## src/rtl/burst_ram_arbiter_if.sv

```systemverilog
// Requester-side BurstRAM port bundle: one instance per cache port.
// master = the requester (cache), slave = the arbiter port it plugs into.
interface burst_ram_arbiter_if #(
    parameter int DEPTH_BITWIDTH = 4
) ();
    logic                      cmd;
    logic                      cmd_en;
    logic [DEPTH_BITWIDTH-1:0] addr;
    logic [63:0]               wr_data;
    logic [7:0]                data_mask;
    logic [63:0]               rd_data;
    logic                      rd_data_ready;
    logic                      busy;
    logic                      cmd_ack;

    modport master (
        output cmd, cmd_en, addr, wr_data, data_mask,
        input  rd_data, rd_data_ready, busy, cmd_ack
    );

    modport slave (
        input  cmd, cmd_en, addr, wr_data, data_mask,
        output rd_data, rd_data_ready, busy, cmd_ack
    );
endinterface

```

## src/rtl/burst_ram_arbiter.sv

```systemverilog
// Two-port arbiter in front of a single BurstRAM. Port a (instruction cache)
// and port b (data cache) compete for the RAM; a grant is held for a whole
// burst (command + BURST_COUNT beats). Ties go round robin by default.
// Optional build macro BURST_ARB_FIXED_PRIORITY_EN: port a always wins a tie.
module burst_ram_arbiter #(
    parameter int DEPTH_BITWIDTH = 4,
    parameter int BURST_COUNT    = 4
) (
    input  logic                      clk,
    input  logic                      rst,
    burst_ram_arbiter_if.slave        a,
    burst_ram_arbiter_if.slave        b,
    output logic                      br_cmd,
    output logic                      br_cmd_en,
    output logic [DEPTH_BITWIDTH-1:0] br_addr,
    output logic [63:0]               br_wr_data,
    output logic [7:0]                br_data_mask,
    input  logic [63:0]               br_rd_data,
    input  logic                      br_rd_data_ready,
    input  logic                      br_busy
);
    localparam int CNT_W = (BURST_COUNT > 1) ? $clog2(BURST_COUNT) : 1;
    // Write: command cycle carries beat 0, WRITE state carries the rest.
    localparam logic [CNT_W-1:0] WR_LAST = CNT_W'(BURST_COUNT - 2);
    localparam logic [CNT_W-1:0] RD_LAST = CNT_W'(BURST_COUNT - 1);

    typedef enum logic [1:0] {IDLE, WRITE, READ} state_t;

    state_t                    state, state_next;
    logic                      owner, owner_next;
    logic                      last_winner, last_winner_next;
    logic [CNT_W-1:0]          cnt, cnt_next;
    logic [63:0]               a_hold, b_hold;
    logic                      grant, winner, sel;
    logic                      fwd_a, fwd_b;
    logic                      src_cmd;
    logic [DEPTH_BITWIDTH-1:0] src_addr;
    logic [63:0]               src_wr_data;
    logic [7:0]                src_data_mask;

    // Tie-break between simultaneous requests; a lone request always wins.
    always_comb begin
        winner = b.cmd_en;
        if (a.cmd_en && b.cmd_en) begin
`ifdef BURST_ARB_FIXED_PRIORITY_EN
            winner = 1'b0;
`else
            winner = ~last_winner;
`endif
        end
    end

    // A grant is only possible from IDLE with the RAM ready and out of reset.
    assign grant = !rst && (state == IDLE) && !br_busy && (a.cmd_en || b.cmd_en);

    // Source port: the winner on the command cycle, the owner afterwards.
    assign sel           = (state == IDLE) ? winner : owner;
    assign src_cmd       = sel ? b.cmd       : a.cmd;
    assign src_addr      = sel ? b.addr      : a.addr;
    assign src_wr_data   = sel ? b.wr_data   : a.wr_data;
    assign src_data_mask = sel ? b.data_mask : a.data_mask;

    // Next-state logic plus the BurstRAM-side and ack outputs.
    always_comb begin
        // NOTE: every signal gets a default first so no path infers a latch.
        state_next       = state;
        owner_next       = owner;
        last_winner_next = last_winner;
        cnt_next         = cnt;
        br_cmd           = 1'b0;
        br_cmd_en        = 1'b0;
        br_addr          = '0;
        br_wr_data       = '0;
        br_data_mask     = '0;
        a.cmd_ack        = 1'b0;
        b.cmd_ack        = 1'b0;
        fwd_a            = 1'b0;
        fwd_b            = 1'b0;
        unique case (state)
            IDLE: begin
                if (grant) begin
                    br_cmd           = src_cmd;
                    br_cmd_en        = 1'b1;
                    br_addr          = src_addr;
                    br_wr_data       = src_wr_data;
                    br_data_mask     = src_data_mask;
                    a.cmd_ack        = ~winner;
                    b.cmd_ack        = winner;
                    owner_next       = winner;
                    last_winner_next = winner;
                    cnt_next         = '0;
                    state_next       = src_cmd ? WRITE : READ;
                end
            end
            WRITE: begin
                br_cmd       = src_cmd;
                br_addr      = src_addr;
                br_wr_data   = src_wr_data;
                br_data_mask = src_data_mask;
                if (cnt == WR_LAST) begin
                    cnt_next   = '0;
                    state_next = IDLE;
                end else begin
                    cnt_next = cnt + 1'b1;
                end
            end
            READ: begin
                if (br_rd_data_ready) begin
                    fwd_a = ~owner;
                    fwd_b = owner;
                    if (cnt == RD_LAST) begin
                        cnt_next   = '0;
                        state_next = IDLE;
                    end else begin
                        cnt_next = cnt + 1'b1;
                    end
                end
            end
            default: state_next = IDLE;
        endcase
    end

    // State registers; reset abandons any burst in flight.
    always_ff @(posedge clk or posedge rst) begin
        // NOTE: non-blocking assignments so every register updates together at the edge.
        if (rst) begin
            state       <= IDLE;
            owner       <= 1'b0;
            last_winner <= 1'b1;
            cnt         <= '0;
        end else begin
            state       <= state_next;
            owner       <= owner_next;
            last_winner <= last_winner_next;
            cnt         <= cnt_next;
        end
    end

    // Each port remembers the last beat it was given while it is not reading.
    always_ff @(posedge clk or posedge rst) begin
        if (rst) begin
            a_hold <= '0;
            b_hold <= '0;
        end else begin
            if (fwd_a) a_hold <= br_rd_data;
            if (fwd_b) b_hold <= br_rd_data;
        end
    end

    // Read path: the owner sees the RAM bus live, the other port its held beat.
    assign a.rd_data       = (state == READ && !owner) ? br_rd_data : a_hold;
    assign b.rd_data       = (state == READ &&  owner) ? br_rd_data : b_hold;
    assign a.rd_data_ready = fwd_a;
    assign b.rd_data_ready = fwd_b;

    // Busy depends only on registered state, the RAM's busy and reset.
    assign a.busy = rst | (state != IDLE) | br_busy;
    assign b.busy = rst | (state != IDLE) | br_busy;
endmodule
```

## src/flat_wrapper.sv

```systemverilog
// flat-port wrapper written by rule: the top's interface ports become plain ports
module burst_ram_arbiter_flat 
#(
    parameter int DEPTH_BITWIDTH = 4,
    parameter int BURST_COUNT    = 4
)
  (clk, rst, br_cmd, br_cmd_en, br_addr, br_wr_data, br_data_mask, br_rd_data, br_rd_data_ready, br_busy, a_cmd, a_cmd_en, a_addr, a_wr_data, a_data_mask, a_rd_data, a_rd_data_ready, a_busy, a_cmd_ack, b_cmd, b_cmd_en, b_addr, b_wr_data, b_data_mask, b_rd_data, b_rd_data_ready, b_busy, b_cmd_ack);
  burst_ram_arbiter_if #(.DEPTH_BITWIDTH(DEPTH_BITWIDTH)) a_i ();
  burst_ram_arbiter_if #(.DEPTH_BITWIDTH(DEPTH_BITWIDTH)) b_i ();
  input  logic clk;
  input  logic rst;
  output logic br_cmd;
  output logic br_cmd_en;
  output logic [DEPTH_BITWIDTH-1:0] br_addr;
  output logic [63:0] br_wr_data;
  output logic [7:0] br_data_mask;
  input  logic [63:0] br_rd_data;
  input  logic br_rd_data_ready;
  input  logic br_busy;
  input wire logic [$bits(a_i.cmd)-1:0] a_cmd;
  input wire logic [$bits(a_i.cmd_en)-1:0] a_cmd_en;
  input wire logic [$bits(a_i.addr)-1:0] a_addr;
  input wire logic [$bits(a_i.wr_data)-1:0] a_wr_data;
  input wire logic [$bits(a_i.data_mask)-1:0] a_data_mask;
  output wire logic [$bits(a_i.rd_data)-1:0] a_rd_data;
  output wire logic [$bits(a_i.rd_data_ready)-1:0] a_rd_data_ready;
  output wire logic [$bits(a_i.busy)-1:0] a_busy;
  output wire logic [$bits(a_i.cmd_ack)-1:0] a_cmd_ack;
  input wire logic [$bits(b_i.cmd)-1:0] b_cmd;
  input wire logic [$bits(b_i.cmd_en)-1:0] b_cmd_en;
  input wire logic [$bits(b_i.addr)-1:0] b_addr;
  input wire logic [$bits(b_i.wr_data)-1:0] b_wr_data;
  input wire logic [$bits(b_i.data_mask)-1:0] b_data_mask;
  output wire logic [$bits(b_i.rd_data)-1:0] b_rd_data;
  output wire logic [$bits(b_i.rd_data_ready)-1:0] b_rd_data_ready;
  output wire logic [$bits(b_i.busy)-1:0] b_busy;
  output wire logic [$bits(b_i.cmd_ack)-1:0] b_cmd_ack;
  assign a_i.cmd = a_cmd;
  assign a_i.cmd_en = a_cmd_en;
  assign a_i.addr = a_addr;
  assign a_i.wr_data = a_wr_data;
  assign a_i.data_mask = a_data_mask;
  assign a_rd_data = a_i.rd_data;
  assign a_rd_data_ready = a_i.rd_data_ready;
  assign a_busy = a_i.busy;
  assign a_cmd_ack = a_i.cmd_ack;
  assign b_i.cmd = b_cmd;
  assign b_i.cmd_en = b_cmd_en;
  assign b_i.addr = b_addr;
  assign b_i.wr_data = b_wr_data;
  assign b_i.data_mask = b_data_mask;
  assign b_rd_data = b_i.rd_data;
  assign b_rd_data_ready = b_i.rd_data_ready;
  assign b_busy = b_i.busy;
  assign b_cmd_ack = b_i.cmd_ack;
  burst_ram_arbiter #(.DEPTH_BITWIDTH(DEPTH_BITWIDTH), .BURST_COUNT(BURST_COUNT)) u_core (.clk(clk), .rst(rst), .a(a_i), .b(b_i), .br_cmd(br_cmd), .br_cmd_en(br_cmd_en), .br_addr(br_addr), .br_wr_data(br_wr_data), .br_data_mask(br_data_mask), .br_rd_data(br_rd_data), .br_rd_data_ready(br_rd_data_ready), .br_busy(br_busy));
endmodule
```

## config.mk

```make
export PLATFORM = asap7
export DESIGN_NAME = burst_ram_arbiter_flat
export DESIGN_NICKNAME = d
export VERILOG_FILES = /design/src/rtl/burst_ram_arbiter_if.sv /design/src/rtl/burst_ram_arbiter.sv /design/src/flat_wrapper.sv
export SDC_FILE = /design/constraint.sdc
export NUM_CORES = 1
export LEC_CHECK = 0
export BUFFER_PORTS_ARGS = -buffer_cell BUFx2_ASAP7_75t_R
export CAP_MARGIN = 40
export CORE_MARGIN = 1
export CORE_UTILIZATION = 40
export CORNER = TC
export DETAILED_ROUTE_END_ITERATION = 8
export PLACE_DENSITY_LB_ADDON = 0.05
export SLEW_MARGIN = 5
export SYNTH_ARGS = -nofsm -noshare
export SYNTH_HDL_FRONTEND = slang
export SYNTH_SLANG_ARGS = --single-unit
export TNS_END_PERCENT = 1
```

## constraint.sdc

```tcl
# times in ps, capacitances in fF
create_clock -name clk -period 881 [get_ports clk]
set_input_delay 220.25 -clock clk [delete_from_list [all_inputs] [get_ports clk]]
set_output_delay 220.25 -clock clk [all_outputs]
set_load 0.5 [all_outputs]
```

## asap7_excerpts/config.mk

```make
# Excerpt of asap7/config.mk
# A value set with ?= is a default, which the design's own settings replace.
export DONT_USE_CELLS          = *x1p*_ASAP7* *xp*_ASAP7*
export DONT_USE_CELLS          += SDF* ICG*
export PLACE_DENSITY ?= 0.60
export MIN_ROUTING_LAYER       ?= M2
export MIN_CLK_ROUTING_LAYER   ?= M4
export MAX_ROUTING_LAYER       ?= M7
```

## asap7_excerpts/tech.lef

```lef
# Excerpt of asap7/lef/asap7_tech_1x_201209.lef
LAYER M1
  TYPE ROUTING ;
  DIRECTION VERTICAL ;
  PITCH 0.036 ;
  WIDTH 0.018 ;
END M1
LAYER M2
  TYPE ROUTING ;
  DIRECTION HORIZONTAL ;
  WIDTH 0.018 ;
  PITCH 0.045 0.036 ;
END M2
LAYER M3
  TYPE ROUTING ;
  DIRECTION VERTICAL ;
  PITCH 0.036 ;
  WIDTH 0.018 ;
END M3
LAYER M4
  TYPE ROUTING ;
  DIRECTION HORIZONTAL ;
  PITCH 0.048 ;
  WIDTH 0.024 ;
END M4
LAYER M5
  TYPE ROUTING ;
  DIRECTION VERTICAL ;
  PITCH 0.048 ;
  WIDTH 0.024 ;
END M5
LAYER M6
  TYPE ROUTING ;
  DIRECTION HORIZONTAL ;
  PITCH 0.064 ;
  WIDTH 0.032 ;
END M6
LAYER M7
  TYPE ROUTING ;
  DIRECTION VERTICAL ;
  PITCH 0.064 ;
  WIDTH 0.032 ;
  TYPE ROUTING ;
  DIRECTION VERTICAL ;
END M7
# Excerpt of asap7/lef/asap7sc7p5t_28_R_1x_220121a.lef
SITE asap7sc7p5t
  CLASS CORE ;
  SIZE 0.054 BY 0.270 ;
END asap7sc7p5t
```

## asap7_excerpts/setRC.tcl

```tcl
# Excerpt of asap7/setRC.tcl
# Resistance in kohm and capacitance in fF, per um of wire. Final timing uses extracted values instead.
set_layer_rc -layer M2 -resistance 4.62311E-02 -capacitance 1.84542E-01
set_layer_rc -layer M3 -resistance 3.63251E-02 -capacitance 1.53955E-01
set_layer_rc -layer M4 -resistance 2.03083E-02 -capacitance 1.89434E-01
set_layer_rc -layer M5 -resistance 1.93005E-02 -capacitance 1.71593E-01
set_layer_rc -layer M6 -resistance 1.18619E-02 -capacitance 1.76146E-01
set_layer_rc -layer M7 -resistance 1.25311E-02 -capacitance 1.47030E-01
set_wire_rc -signal -resistance 3.23151E-02 -capacitance 1.73323E-01
set_wire_rc -clock -resistance 5.13971E-02 -capacitance 1.44549E-01
```

## asap7_excerpts/cells.lib

```liberty
/* Excerpt of the cell library that the flow read, with its values unchanged. Cells: for some kinds
   of gate, the type with the most total area after synthesis (run 1). Some cells of the worst setup
   path after layout (run 1) are included. Delay tables are given for some arcs of that path. Of an
   arc's conditions, only those that set its delay on the path are kept. Further tables are
   examples, with their first few index points only. Units and nominal conditions, the same in each
   file, are given once. Other cells, attributes and tables are omitted. */
/* asap7/lib/NLDM/asap7sc7p5t_AO_RVT_TT_nldm_211120.lib.gz */
library (asap7sc7p5t_AO_RVT_TT_nldm_211120) {
  delay_model : table_lookup;
  capacitive_load_unit (1,ff);
  leakage_power_unit : "1pW";
  time_unit : "1ps";
  voltage_unit : "1V";
  input_threshold_pct_fall : 50;
  input_threshold_pct_rise : 50;
  nom_temperature : 25;
  nom_voltage : 0.7;
  output_threshold_pct_fall : 50;
  output_threshold_pct_rise : 50;
  slew_lower_threshold_pct_fall : 10;
  slew_lower_threshold_pct_rise : 10;
  slew_upper_threshold_pct_fall : 90;
  slew_upper_threshold_pct_rise : 90;
  operating_conditions (PVT_0P7V_25C) {
    process : 1;
    temperature : 25;
    voltage : 0.7;
  }
  lu_table_template (delay_template_7x7_x1) {
    variable_1 : input_net_transition;
    variable_2 : total_output_net_capacitance;
  }
  cell (AO21x2_ASAP7_75t_R) {
    area : 0.10206;
    pin (Y) {
      direction : output;
      function : "(A1 * A2) + (B)";
      max_capacitance : 92.16;
      timing () {
        related_pin : "B";
        timing_sense : positive_unate;
        timing_type : combinational;
        when : "(!A1 * A2)";
        cell_rise (delay_template_7x7_x1) {
          index_1 ("5, 10, 20, 40, 80, 160, 320");
          index_2 ("1.44, 2.88, 5.76, 11.52, 23.04, 46.08, 92.16");
          values ( \
            "15.6328, 18.9114, 24.8906, 36.4369, 59.3044, 104.916, 196.065", \
            "17.4474, 20.7418, 26.7015, 38.2107, 61.1493, 106.752, 197.889", \
            "20.6927, 23.9607, 29.9539, 41.5236, 64.4069, 110.035, 201.192", \
            "25.7721, 29.0122, 35.1681, 46.7278, 69.6303, 115.288, 206.426", \
            "32.6044, 36.0854, 42.1554, 53.7693, 76.815, 122.396, 213.526", \
            "41.605, 45.3627, 51.5856, 63.1861, 86.0922, 131.777, 223.035", \
            "52.6921, 56.9721, 63.6187, 75.3216, 98.082, 143.785, 235.046" \
          );
        }
      }
    }
    pin (A1) {
      direction : input;
      capacitance : 0.556339;
      rise_capacitance : 0.556339;
      fall_capacitance : 0.548766;
    }
    pin (A2) {
      direction : input;
      capacitance : 0.5718;
      rise_capacitance : 0.5718;
      fall_capacitance : 0.571398;
    }
    pin (B) {
      direction : input;
      capacitance : 0.572446;
      rise_capacitance : 0.565206;
      fall_capacitance : 0.572446;
    }
  }
}
/* asap7/lib/NLDM/asap7sc7p5t_INVBUF_RVT_TT_nldm_220122.lib.gz */
library (asap7sc7p5t_INVBUF_RVT_TT_nldm_211120) {
  lu_table_template (delay_template_7x7_x1) {
    variable_1 : input_net_transition;
    variable_2 : total_output_net_capacitance;
  }
  cell (BUFx6f_ASAP7_75t_R) {
    area : 0.1458;
    pin (Y) {
      direction : output;
      function : "A";
      max_capacitance : 184.32;
      timing () {
        related_pin : "A";
        timing_sense : positive_unate;
        timing_type : combinational;
        cell_rise (delay_template_7x7_x1) {
          index_1 ("5, 10, 20, 40, 80, 160, 320");
          index_2 ("2.88, 5.76, 11.52, 23.04, 46.08, 92.16, 184.32");
          values ( \
            "14.6889, 17.1104, 21.3629, 29.3102, 44.8283, 75.684, 137.297", \
            "16.4199, 18.8364, 23.095, 31.0416, 46.5694, 77.4367, 139.047", \
            "19.7255, 22.1322, 26.3731, 34.3126, 49.7557, 80.5637, 142.182", \
            "24.7103, 27.1907, 31.4782, 39.4574, 54.9336, 85.8037, 147.427", \
            "31.5073, 34.1041, 38.4662, 46.4557, 61.9693, 92.7839, 154.335", \
            "40.4254, 43.3018, 47.886, 55.9021, 71.342, 102.21, 164.215", \
            "51.7087, 55.0676, 60.1395, 68.4044, 83.7605, 114.497, 176.085" \
          );
        }
      }
    }
    pin (A) {
      direction : input;
      capacitance : 1.20287;
      rise_capacitance : 1.20169;
      fall_capacitance : 1.20287;
    }
  }
}
/* asap7/lib/NLDM/asap7sc7p5t_OA_RVT_TT_nldm_211120.lib.gz */
library (asap7sc7p5t_OA_RVT_TT_nldm_211120) {
  lu_table_template (delay_template_7x7_x1) {
    variable_1 : input_net_transition;
    variable_2 : total_output_net_capacitance;
  }
  cell (OA21x2_ASAP7_75t_R) {
    area : 0.10206;
    leakage_power () {
      value : 177.822;
    }
    pin (Y) {
      direction : output;
      function : "(A1 * B) + (A2 * B)";
      max_capacitance : 92.16;
      timing () {
        related_pin : "B";
        timing_sense : positive_unate;
        timing_type : combinational;
        when : "(A1 * !A2)";
        cell_rise (delay_template_7x7_x1) {
          index_1 ("5, 10, 20, 40, 80, 160, 320");
          index_2 ("1.44, 2.88, 5.76, 11.52, 23.04, 46.08, 92.16");
          values ( \
            "21.7928, 25.4705, 31.8497, 43.6419, 66.6094, 112.272, 203.448", \
            "22.9436, 26.6196, 33.0126, 44.8115, 67.7867, 113.45, 204.626", \
            "25.2324, 28.9025, 35.2839, 47.0827, 70.0692, 115.737, 206.917", \
            "29.2952, 33.0099, 39.4472, 51.2875, 74.2873, 119.955, 211.137", \
            "35.3927, 39.2085, 45.718, 57.6294, 80.7269, 126.425, 217.599", \
            "43.9124, 47.909, 54.5765, 66.5786, 89.7647, 135.739, 226.766", \
            "55.1543, 59.5648, 66.5564, 78.8002, 101.9, 147.681, 239.123" \
          );
        }
      }
    }
    pin (A1) {
      direction : input;
      capacitance : 0.554684;
      rise_capacitance : 0.547145;
      fall_capacitance : 0.554684;
    }
    pin (A2) {
      direction : input;
      capacitance : 0.584891;
      rise_capacitance : 0.583924;
      fall_capacitance : 0.584891;
    }
    pin (B) {
      direction : input;
      capacitance : 0.572654;
      rise_capacitance : 0.572654;
      fall_capacitance : 0.565111;
    }
  }
}
/* asap7/lib/NLDM/asap7sc7p5t_SEQ_RVT_TT_nldm_220123.lib */
library (asap7sc7p5t_SEQ_RVT_TT_nldm_220123) {
  power_lut_template (passive_power_template_7x1) {
    variable_1 : input_transition_time;
  }
  cell (DFFASRHQNx1_ASAP7_75t_R) {
    area : 0.37908;
    leakage_power () {
      value : 288.555;
    }
    pin (QN) {
      direction : output;
      function : "IQN";
      max_capacitance : 46.08;
    }
    pin (CLK) {
      direction : input;
      capacitance : 0.462899;
      rise_capacitance : 0.462899;
      fall_capacitance : 0.461096;
      internal_power () {
        when : "(!D * !RESETN * !SETN * !QN)";
        rise_power (passive_power_template_7x1) {
          index_1 ("5, 10, 20");
          values ( \
            "0.267014, 0.264108, 0.259228" \
          );
        }
      }
    }
    pin (D) {
      direction : input;
      capacitance : 0.561679;
      rise_capacitance : 0.561679;
      fall_capacitance : 0.558755;
    }
    pin (RESETN) {
      direction : input;
      capacitance : 0.73979;
      rise_capacitance : 0.73979;
      fall_capacitance : 0.737324;
    }
    pin (SETN) {
      direction : input;
      capacitance : 1.07945;
      rise_capacitance : 1.07724;
      fall_capacitance : 1.07945;
    }
    ff (IQN,IQNN) {
      clear : "!SETN";
      clocked_on : "CLK";
      next_state : "!D";
      preset : "!RESETN";
    }
  }
}
/* asap7/lib/NLDM/asap7sc7p5t_SIMPLE_RVT_TT_nldm_211120.lib.gz */
library (asap7sc7p5t_SIMPLE_RVT_TT_nldm_211120) {
  cell (AND2x2_ASAP7_75t_R) {
    area : 0.08748;
    leakage_power () {
      value : 149.786;
    }
    pin (Y) {
      direction : output;
      function : "(A * B)";
      max_capacitance : 92.16;
    }
    pin (A) {
      direction : input;
      capacitance : 0.483326;
      rise_capacitance : 0.483326;
      fall_capacitance : 0.470103;
    }
    pin (B) {
      direction : input;
      capacitance : 0.526322;
      rise_capacitance : 0.526025;
      fall_capacitance : 0.526322;
    }
  }
  cell (NAND2x1_ASAP7_75t_R) {
    area : 0.08748;
    leakage_power () {
      value : 91.2355;
    }
    pin (Y) {
      direction : output;
      function : "(!A) + (!B)";
      max_capacitance : 46.08;
    }
    pin (A) {
      direction : input;
      capacitance : 0.990183;
      rise_capacitance : 0.990183;
      fall_capacitance : 0.953971;
    }
    pin (B) {
      direction : input;
      capacitance : 0.990331;
      rise_capacitance : 0.988843;
      fall_capacitance : 0.990331;
    }
  }
}
```

# Use of the excerpt's cells after synthesis (run 1)
synth_cells_by_type:
  columns: ["cell_type", "count", "area_um2"]
  rows:
  - ["DFFASRHQNx1", 134, 50.797]
  - ["OA21x2", 315, 32.149]
  - ["NAND2x1", 240, 20.995]
  - ["AND2x2", 155, 13.559]
  - ["BUFx6f", 10, 1.458]
  - ["AO21x2", 1, 0.102]
  - ["types not in the excerpt (19)", 160, 13.005]
  - ["all cells", 1015, 132.066]

# Slew, load and delay along the final worst setup path (run 1)
# Extracted parasitics: loads include the wires, and delays are computed at the effective capacitance, not at the whole load.
layout_path_start:
  kind: "input port to output port"
  input_arrival_ps: 220.2
layout_path_arcs:
  columns: ["cell_type", "arc", "edges", "wire_delay_in_ps", "input_transition_ps", "fanout", "load_fF", "cell_delay_ps"]
  rows:
  - ["BUFx2", "A->Y", "rise->rise", 0.1, 0.2, 3, 2.98, 18.8]
  - ["NOR2x1", "A->Y", "rise->fall", 0.3, 17.5, 1, 0.89, 13.5]
  - ["OR4x2", "D->Y", "fall->fall", 0.1, 13.2, 6, 6.26, 59.8]
  - ["INVx3", "A->Y", "fall->rise", 0.6, 35.6, 6, 4.56, 19.3]
  - ["AO21x2", "B->Y", "rise->rise", 0.3, 23.3, 28, 21.22, 57.3]
  - ["BUFx6f", "A->Y", "rise->rise", 0.4, 107.2, 50, 35.72, 53.0]
  - ["OA21x2", "B->Y", "rise->rise", 11.3, 72.1, 1, 0.63, 32.0]
  - ["BUFx2", "A->Y", "rise->rise", 0.0, 10.0, 1, 0.96, 17.8]
layout_path_end:
  arrival_ps: 505.2
  required_ps: 660.8
  path_slack_ps: 155.6

==> results.sh, run 1 <==
export IMPL_cts_made_buffers=17
export IMPL_cts_hold_buf=0
export IMPL_slew_violations=0
export IMPL_path_clk_slew_ps=16
export IMPL_final_cells=1678
export IMPL_clock_sinks=134
export IMPL_tritoncts="done"
export IMPL_hold_violations=0
export IMPL_gp_congestion=0.5744
export IMPL_status="finished, final reports clean"
export IMPL_routed_via_density=6.581
export IMPL_fmax_mhz=1379
export IMPL_synth_avg_cell_area_sq_um=0.1301
export IMPL_critical_path_class="in -> out"
export IMPL_worst_path_buf_inv=4
export IMPL_netlist_area_sq_um=132.1
export IMPL_cp_slowest_cell="OR4x2"
export IMPL_relSlewSlack=0.2295
export IMPL_crit_top_cell="BUFx2"
export IMPL_period_needed_ps=725.4
export IMPL_cts_max_path_buffers=2
export IMPL_ctsResizeCount=0
export IMPL_port_buffers=435
export IMPL_place_area_sq_um=168.3
export IMPL_setup_ws_ps=155.6
export IMPL_worstPathRequired_ps=661
export IMPL_die_h_um=20.17
export IMPL_ys_types=25
export IMPL_rows=67
export IMPL_overflow=0
export IMPL_setup_tns_ps=0
export IMPL_rsz0062_at_grt="no"
export IMPL_antennaDiodeCount=0
export IMPL_crit_arrival_ps=505
export IMPL_chipWidth_um=20.17
export IMPL_power_leakage_nw=141.1
export IMPL_worst_path_dominant_cell_family="buffers and inverters"
export IMPL_hp_class="reg -> reg"
export IMPL_dp_cells=1645
export IMPL_wl_um=3599
export IMPL_ant_nets=0
export IMPL_p_per_area_nw_per_um2=8024
export IMPL_setup_viol=0
export IMPL_dr_pass1_iters=3
export IMPL_clk_latency_ps=84
export IMPL_fin_crit_sh=0.8234
export IMPL_fin_area_sq_um=174.7
export IMPL_ys_ff_latch=134
export IMPL_tightest_slew_ps=246.6
export IMPL_coreArea_sq_um=328.2
export IMPL_drive_gt1_frac=0.6256
export IMPL_num_vias=11043
export IMPL_drt_initial_drc_count=211
export IMPL_finalPower_mw=1.402
export IMPL_wl_per_cell_um=2.145
export IMPL_start_util=0.4024
export IMPL_grt_pass1_wl_um=5457
export IMPL_cap_violations=0
export IMPL_grt_max_degree=97
export IMPL_cts_htree_levels=4
export IMPL_syn_to_final_growth_pct=32.28
export IMPL_crit_fanout=50
export IMPL_yosysWarningCount=1
export IMPL_fin_worst_skew_ps=5.188
export IMPL_synth_cells=1015
export IMPL_globalRouteTotalUtil=0.1041
export IMPL_dp_hpwl_um=2616
export IMPL_fin_nets=1755
export IMPL_cts_setup_buffers=0
export IMPL_slowest_delay_ps=60
export IMPL_cts_root_buf="BUFx4"
export IMPL_cp_end_kind="output pin"
export IMPL_yosysSeqAreaShare=0.3846
export IMPL_io_pins=436
export IMPL_crit_chain="BUFx2 > NOR2x1 > OR4x2 > INVx3 > AO21x2 > BUFx6f > OA21x2 > BUFx2"
export IMPL_grt_pass1_vias=10167
export IMPL_start_kind="primary input"
export IMPL_ir_drop_mv=3.513
export IMPL_drc=0
export IMPL_pre_cts_slack_ps=157.2
export IMPL_die_area_sq_um=406.8
-- registers in the layout (all words and copies together), names as in the netlist --
name and count:
u_core.b_hold 64, u_core.owner 1, u_core.state 2, u_core.a_hold 64, u_core.cnt 2, u_core.last_winner 1
-- report_power, final --
group          leakage, nW  total (mW)  switching, mW  internal, mW
registers             25.2       0.386         0.0767         0.309
clock network         7.12       0.181         0.0863        0.0947
logic                  109       0.835          0.334         0.501
total                  141        1.40          0.497         0.904
-- cell usage in the layout, fill, tap and decap left out --
cell type | netlist | final
AND2x2 | 155 | 155
AND3x1 | 3 | 3
AO21x1 | 25 | 25
AO21x2 | 1 | 1
AO32x1 | 1 | 1
BUFx10 | 0 | 17
BUFx16f | 0 | 2
BUFx2 | 57 | 436
BUFx24 | 0 | 1
BUFx3 | 15 | 5
BUFx4 | 0 | 1
BUFx6f | 10 | 4
CKINVDCx5p33 | 0 | 1
CKINVDCx6p67 | 0 | 4
DFFASRHQNx1 | 134 | 134
INVx1 | 10 | 9
INVx2 | 2 | 2
INVx3 | 2 | 5
INVx4 | 0 | 2
INVx5 | 0 | 3
INVx6 | 0 | 1
NAND2x1 | 240 | 240
NOR2x1 | 21 | 21
NOR2x2 | 1 | 1
OA211x2 | 4 | 4
OA21x2 | 315 | 315
OAI21x1 | 3 | 3
OR2x2 | 5 | 5
OR3x1 | 5 | 5
OR4x1 | 2 | 2
OR4x2 | 1 | 1
OR5x1 | 1 | 1
TIEHIx1 | 1 | 134
-- Yosys cell counts --
library cell  number  area (sq um)
NAND2x1          240         21.00
OR4x1              2        0.2041
OA211x2            4        0.4666
BUFx6f            10         1.458
OR4x2              1        0.1166
OA21x2           315         32.15
INVx2              2        0.1166
NOR2x2             1        0.1458
OR5x1              1        0.1166
INVx3              2        0.1458
OR2x2              5        0.4374
AO21x2             1        0.1021
DFFASRHQNx1      134         50.80
INVx1             10        0.4374
BUFx4f             1        0.1166
BUFx3             15         1.312
BUFx2             57         4.155
AO32x1             1        0.1166
NOR2x1            21         1.837
TIEHIx1            1       0.04374
AND2x2           155         13.56
AND3x1             3        0.2624
OR3x1              5        0.4374
AO21x1            25         2.187
OAI21x1            3        0.3499
-- routing by layer --
layer,vias to the layer above,wire [um],global-route usage
M7,-,0,0
M6,0,0,0
M5,2,318,0.05317
M4,281,448,0.05267
M3,730,1464,0.1764
M2,5802,1367,0.2378
M1,4228,-,-
-- per-stage QoR --
stage / hold WS [ps] / utilization
after global placement: 62.72 / 0.5104
after CTS: 62.93 / 0.5313
after floorplan: 60.25 / -
final: 61.74 / 0.5322
after global routing: 65.69 / 0.5322
after detailed placement: 63.40 / 0.5127
-- kinds of logic (layout without fill, tap and decap cells) --
group | after synthesis | count (layout) | synth area share
compound gates | 349 | 349 | 0.2678
other cells | 1 | 134 | 0.0003312
buf+inv | 97 | 493 | 0.05862
simple gates | 434 | 434 | 0.2886
flops | 134 | 134 | 0.3846
-- worst paths after layout --
check                                   start            endpoint  slack, ps  cells after the start
min                        u_core.last_winner  u_core.last_winner         62                      1
max reg2reg                   u_core.state[0]   u_core.b_hold[23]        344                      8
max in group asynchronous                 rst   u_core.b_hold[49]        508                      3
min reg2reg                u_core.last_winner  u_core.last_winner         62                      1
min in group asynchronous                 rst   u_core.b_hold[50]        168                      2
max                                  b_cmd_en      br_wr_data[31]        156                      8
-- final cells by class --
cell class	instances	area (sq um)
Clock inverter	13	2.449
Multi-Input combinational cell	783	73.48
Inverter	14	0.7436
Tie cell	134	5.861
Clock buffer	19	3.645
Timing Repair Buffer	447	33.81
Fill cell	1883	153.5
Sequential cell	134	50.80
Tap cell	134	3.907
Note: power is estimated with default switching activity, not from simulation.
==> inputs of run 2 (changes only) <==
Clock period 881 ps to 710 ps, I/O delays scaled along.
==> run 2 against run 1 <==
Net effect: sequential power up 24%; hold slack improved by 0.49 ps; total power up 25%; count of clock-buffer cells in the layout is 1 lower; first-iteration DRC count is 20% lower; critical path type is now reg -> out; largest cell class unchanged.
==> results.sh, run 2 (same netlist as run 1, synthesis figures left out) <==
export IMPL_grt_max_degree=97
export IMPL_hp_class="reg -> reg"
export IMPL_p_sw_mw=0.6302
export IMPL_fin_area_sq_um=175.7
export IMPL_fin_worst_skew_ps=6.351
export IMPL_drt_initial_drc_count=169
export IMPL_swShare=0.3598
export IMPL_die_h_um=20.17
export IMPL_ctsResizeCount=0
export IMPL_num_vias=11047
export IMPL_rows=67
export IMPL_path_clk_slew_ps=16
export IMPL_holdWs_ps=62.23
export IMPL_grt_pass1_vias=10134
export IMPL_fillCellCount=1911
export IMPL_antennaDiodeCount=0
export IMPL_clkPwrFrac=0.136
export IMPL_wl_um=3616
export IMPL_top_regs="u_core.a_hold: 64 flops, u_core.b_hold: 64 flops"
export IMPL_die_area_sq_um=406.8
export IMPL_power_frac_comb=0.591
export IMPL_syn_to_final_growth_pct=33.03
export IMPL_fmax_mhz=1602
export IMPL_cts_setup_buffers=0
export IMPL_pre_cts_slack_ps=104.6
export IMPL_routed_via_density=6.552
export IMPL_final_util=0.5353
export IMPL_cts_htree_levels=4
export IMPL_setup_viol=0
export IMPL_relSlewSlack=0.3074
export IMPL_status="finished, final reports clean"
export IMPL_dp_hpwl_um=2679
export IMPL_fin_crit_sh=0.8793
export IMPL_start_kind="flip-flop"
export IMPL_multi_input_area_sq_um=73.48
export IMPL_power_leakage_nw=142.5
export IMPL_p_per_area_nw_per_um2=9970
export IMPL_cts_max_path_buffers=2
export IMPL_start_util=0.4024
export IMPL_coreArea_sq_um=328.2
export IMPL_grt_pass1_wl_um=5505
export IMPL_wl_per_cell_um=2.145
export IMPL_setup_tns_ps=0
export IMPL_hold_violations=0
export IMPL_place_area_sq_um=169.1
export IMPL_period_needed_ps=624.3
export IMPL_drc=0
export IMPL_tightest_slew_ps=221.6
export IMPL_setup_ws_ps=85.67
export IMPL_ant_nets=0
export IMPL_rsz0062_at_grt="no"
export IMPL_io_pins=436
export IMPL_cts_made_buffers=17
export IMPL_cts_root_buf="BUFx4"
export IMPL_seqCellArea_sq_um=50.80
export IMPL_crit_arrival_ps=447
export IMPL_port_buffers=435
export IMPL_fin_nets=1763
export IMPL_overflow=0
export IMPL_slew_violations=0
export IMPL_crit_fanout=25
export IMPL_p_int_mw=1.121
export IMPL_final_common_cell="BUFx2"
export IMPL_layout_common_cells="435 x BUFx2, 315 x OA21x2, 240 x NAND2x1"
export IMPL_power_frac_seq=0.273
export IMPL_clock_sinks=134
export IMPL_cap_violations=0
export IMPL_clk_latency_ps=85
export IMPL_worstPathRequired_ps=533
export IMPL_ir_drop_mv=3.111
export IMPL_drive_gt1_frac=0.6276
export IMPL_chipWidth_um=20.17
export IMPL_gp_congestion=0.5956
export IMPL_dr_pass1_iters=3
export IMPL_critical_path_class="reg -> out"
export IMPL_cp_end_kind="output pin"
export IMPL_globalRouteTotalUtil=0.1055
export IMPL_tritoncts="done"
export IMPL_cts_hold_buf=0
run 2: changes by cell type in the layout (fill, tap and decap cells not counted), moves of 2 or more:
| cell | change |
|---|---|
| CKINVDCx6p67 | -2 |
| INVx5 | -3 |
| INVx8 | +3 |
| INVx6 | +3 |
| BUFx6f | +5 |
| INVx3 | -2 |
| BUFx16f | -2 |
| BUFx3 | +5 |
run 2: path summary, 6_finish.rpt:
| check | start | end | slack [ps] | cells past startpoint |
|---|---|---|---|---|
| worst max-delay path | u_core.state[1] | br_wr_data[18] | 86 | 7 |
| worst min-delay path | u_core.last_winner | u_core.last_winner | 62 | 1 |
| worst max register to register | u_core.state[0] | u_core.a_hold[37] | 251 | 6 |
| worst min register to register | u_core.last_winner | u_core.last_winner | 62 | 1 |
| max in group asynchronous | rst | u_core.a_hold[44] | 423 | 3 |
| min in group asynchronous | rst | u_core.b_hold[52] | 132 | 2 |
run 2: metrics by stage:
step,instances,total power [mW]
after detailed placement,1654,1.523
after global routing,1686,1.825
after floorplan,1148,1.259
after CTS,1686,1.766
final,1686,1.752
after global placement,1653,1.520
run 2: power groups by stage:
stage / clock network [mW] / registers, mW / logic [mW]
finish: 0.238 / 0.478 / 1.03
global route: 0.249 / 0.486 / 1.09
CTS: 0.241 / 0.479 / 1.05
detailed placement: 0 / 0.483 / 1.04
global placement: 0 / 0.483 / 1.04
floorplan: 0 / 0.473 / 0.786
run 2: layer usage:
metal  routed length (um)  track usage  vias to the layer above
M5                    301      0.04848                        2
M7                      0            0                        -
M2                   1358       0.2408                     5828
M6                      0            0                        0
M1                      -            -                     4244
M4                    449      0.05563                      284
M3                   1507       0.1810                      689
run 2: critical path, stage by stage (launching register included):
cell	delay [ps]
DFFASRHQNx1	95
AND2x2	43
OA211x2	43
OR2x2	51
BUFx3	49
AND2x2	33
OA21x2	23
BUFx2	18
run 2: layout make-up:
cell class / instances / share of cell area
Multi-Input combinational cell: 783 / 0.4183
Timing Repair Buffer: 455 / 0.1954
Inverter: 14 / 0.004232
Sequential cell: 134 / 0.2891
Clock buffer: 18 / 0.02033
Tap cell: 134 / 0.02224
Clock inverter: 14 / 0.01701
Tie cell: 134 / 0.03336
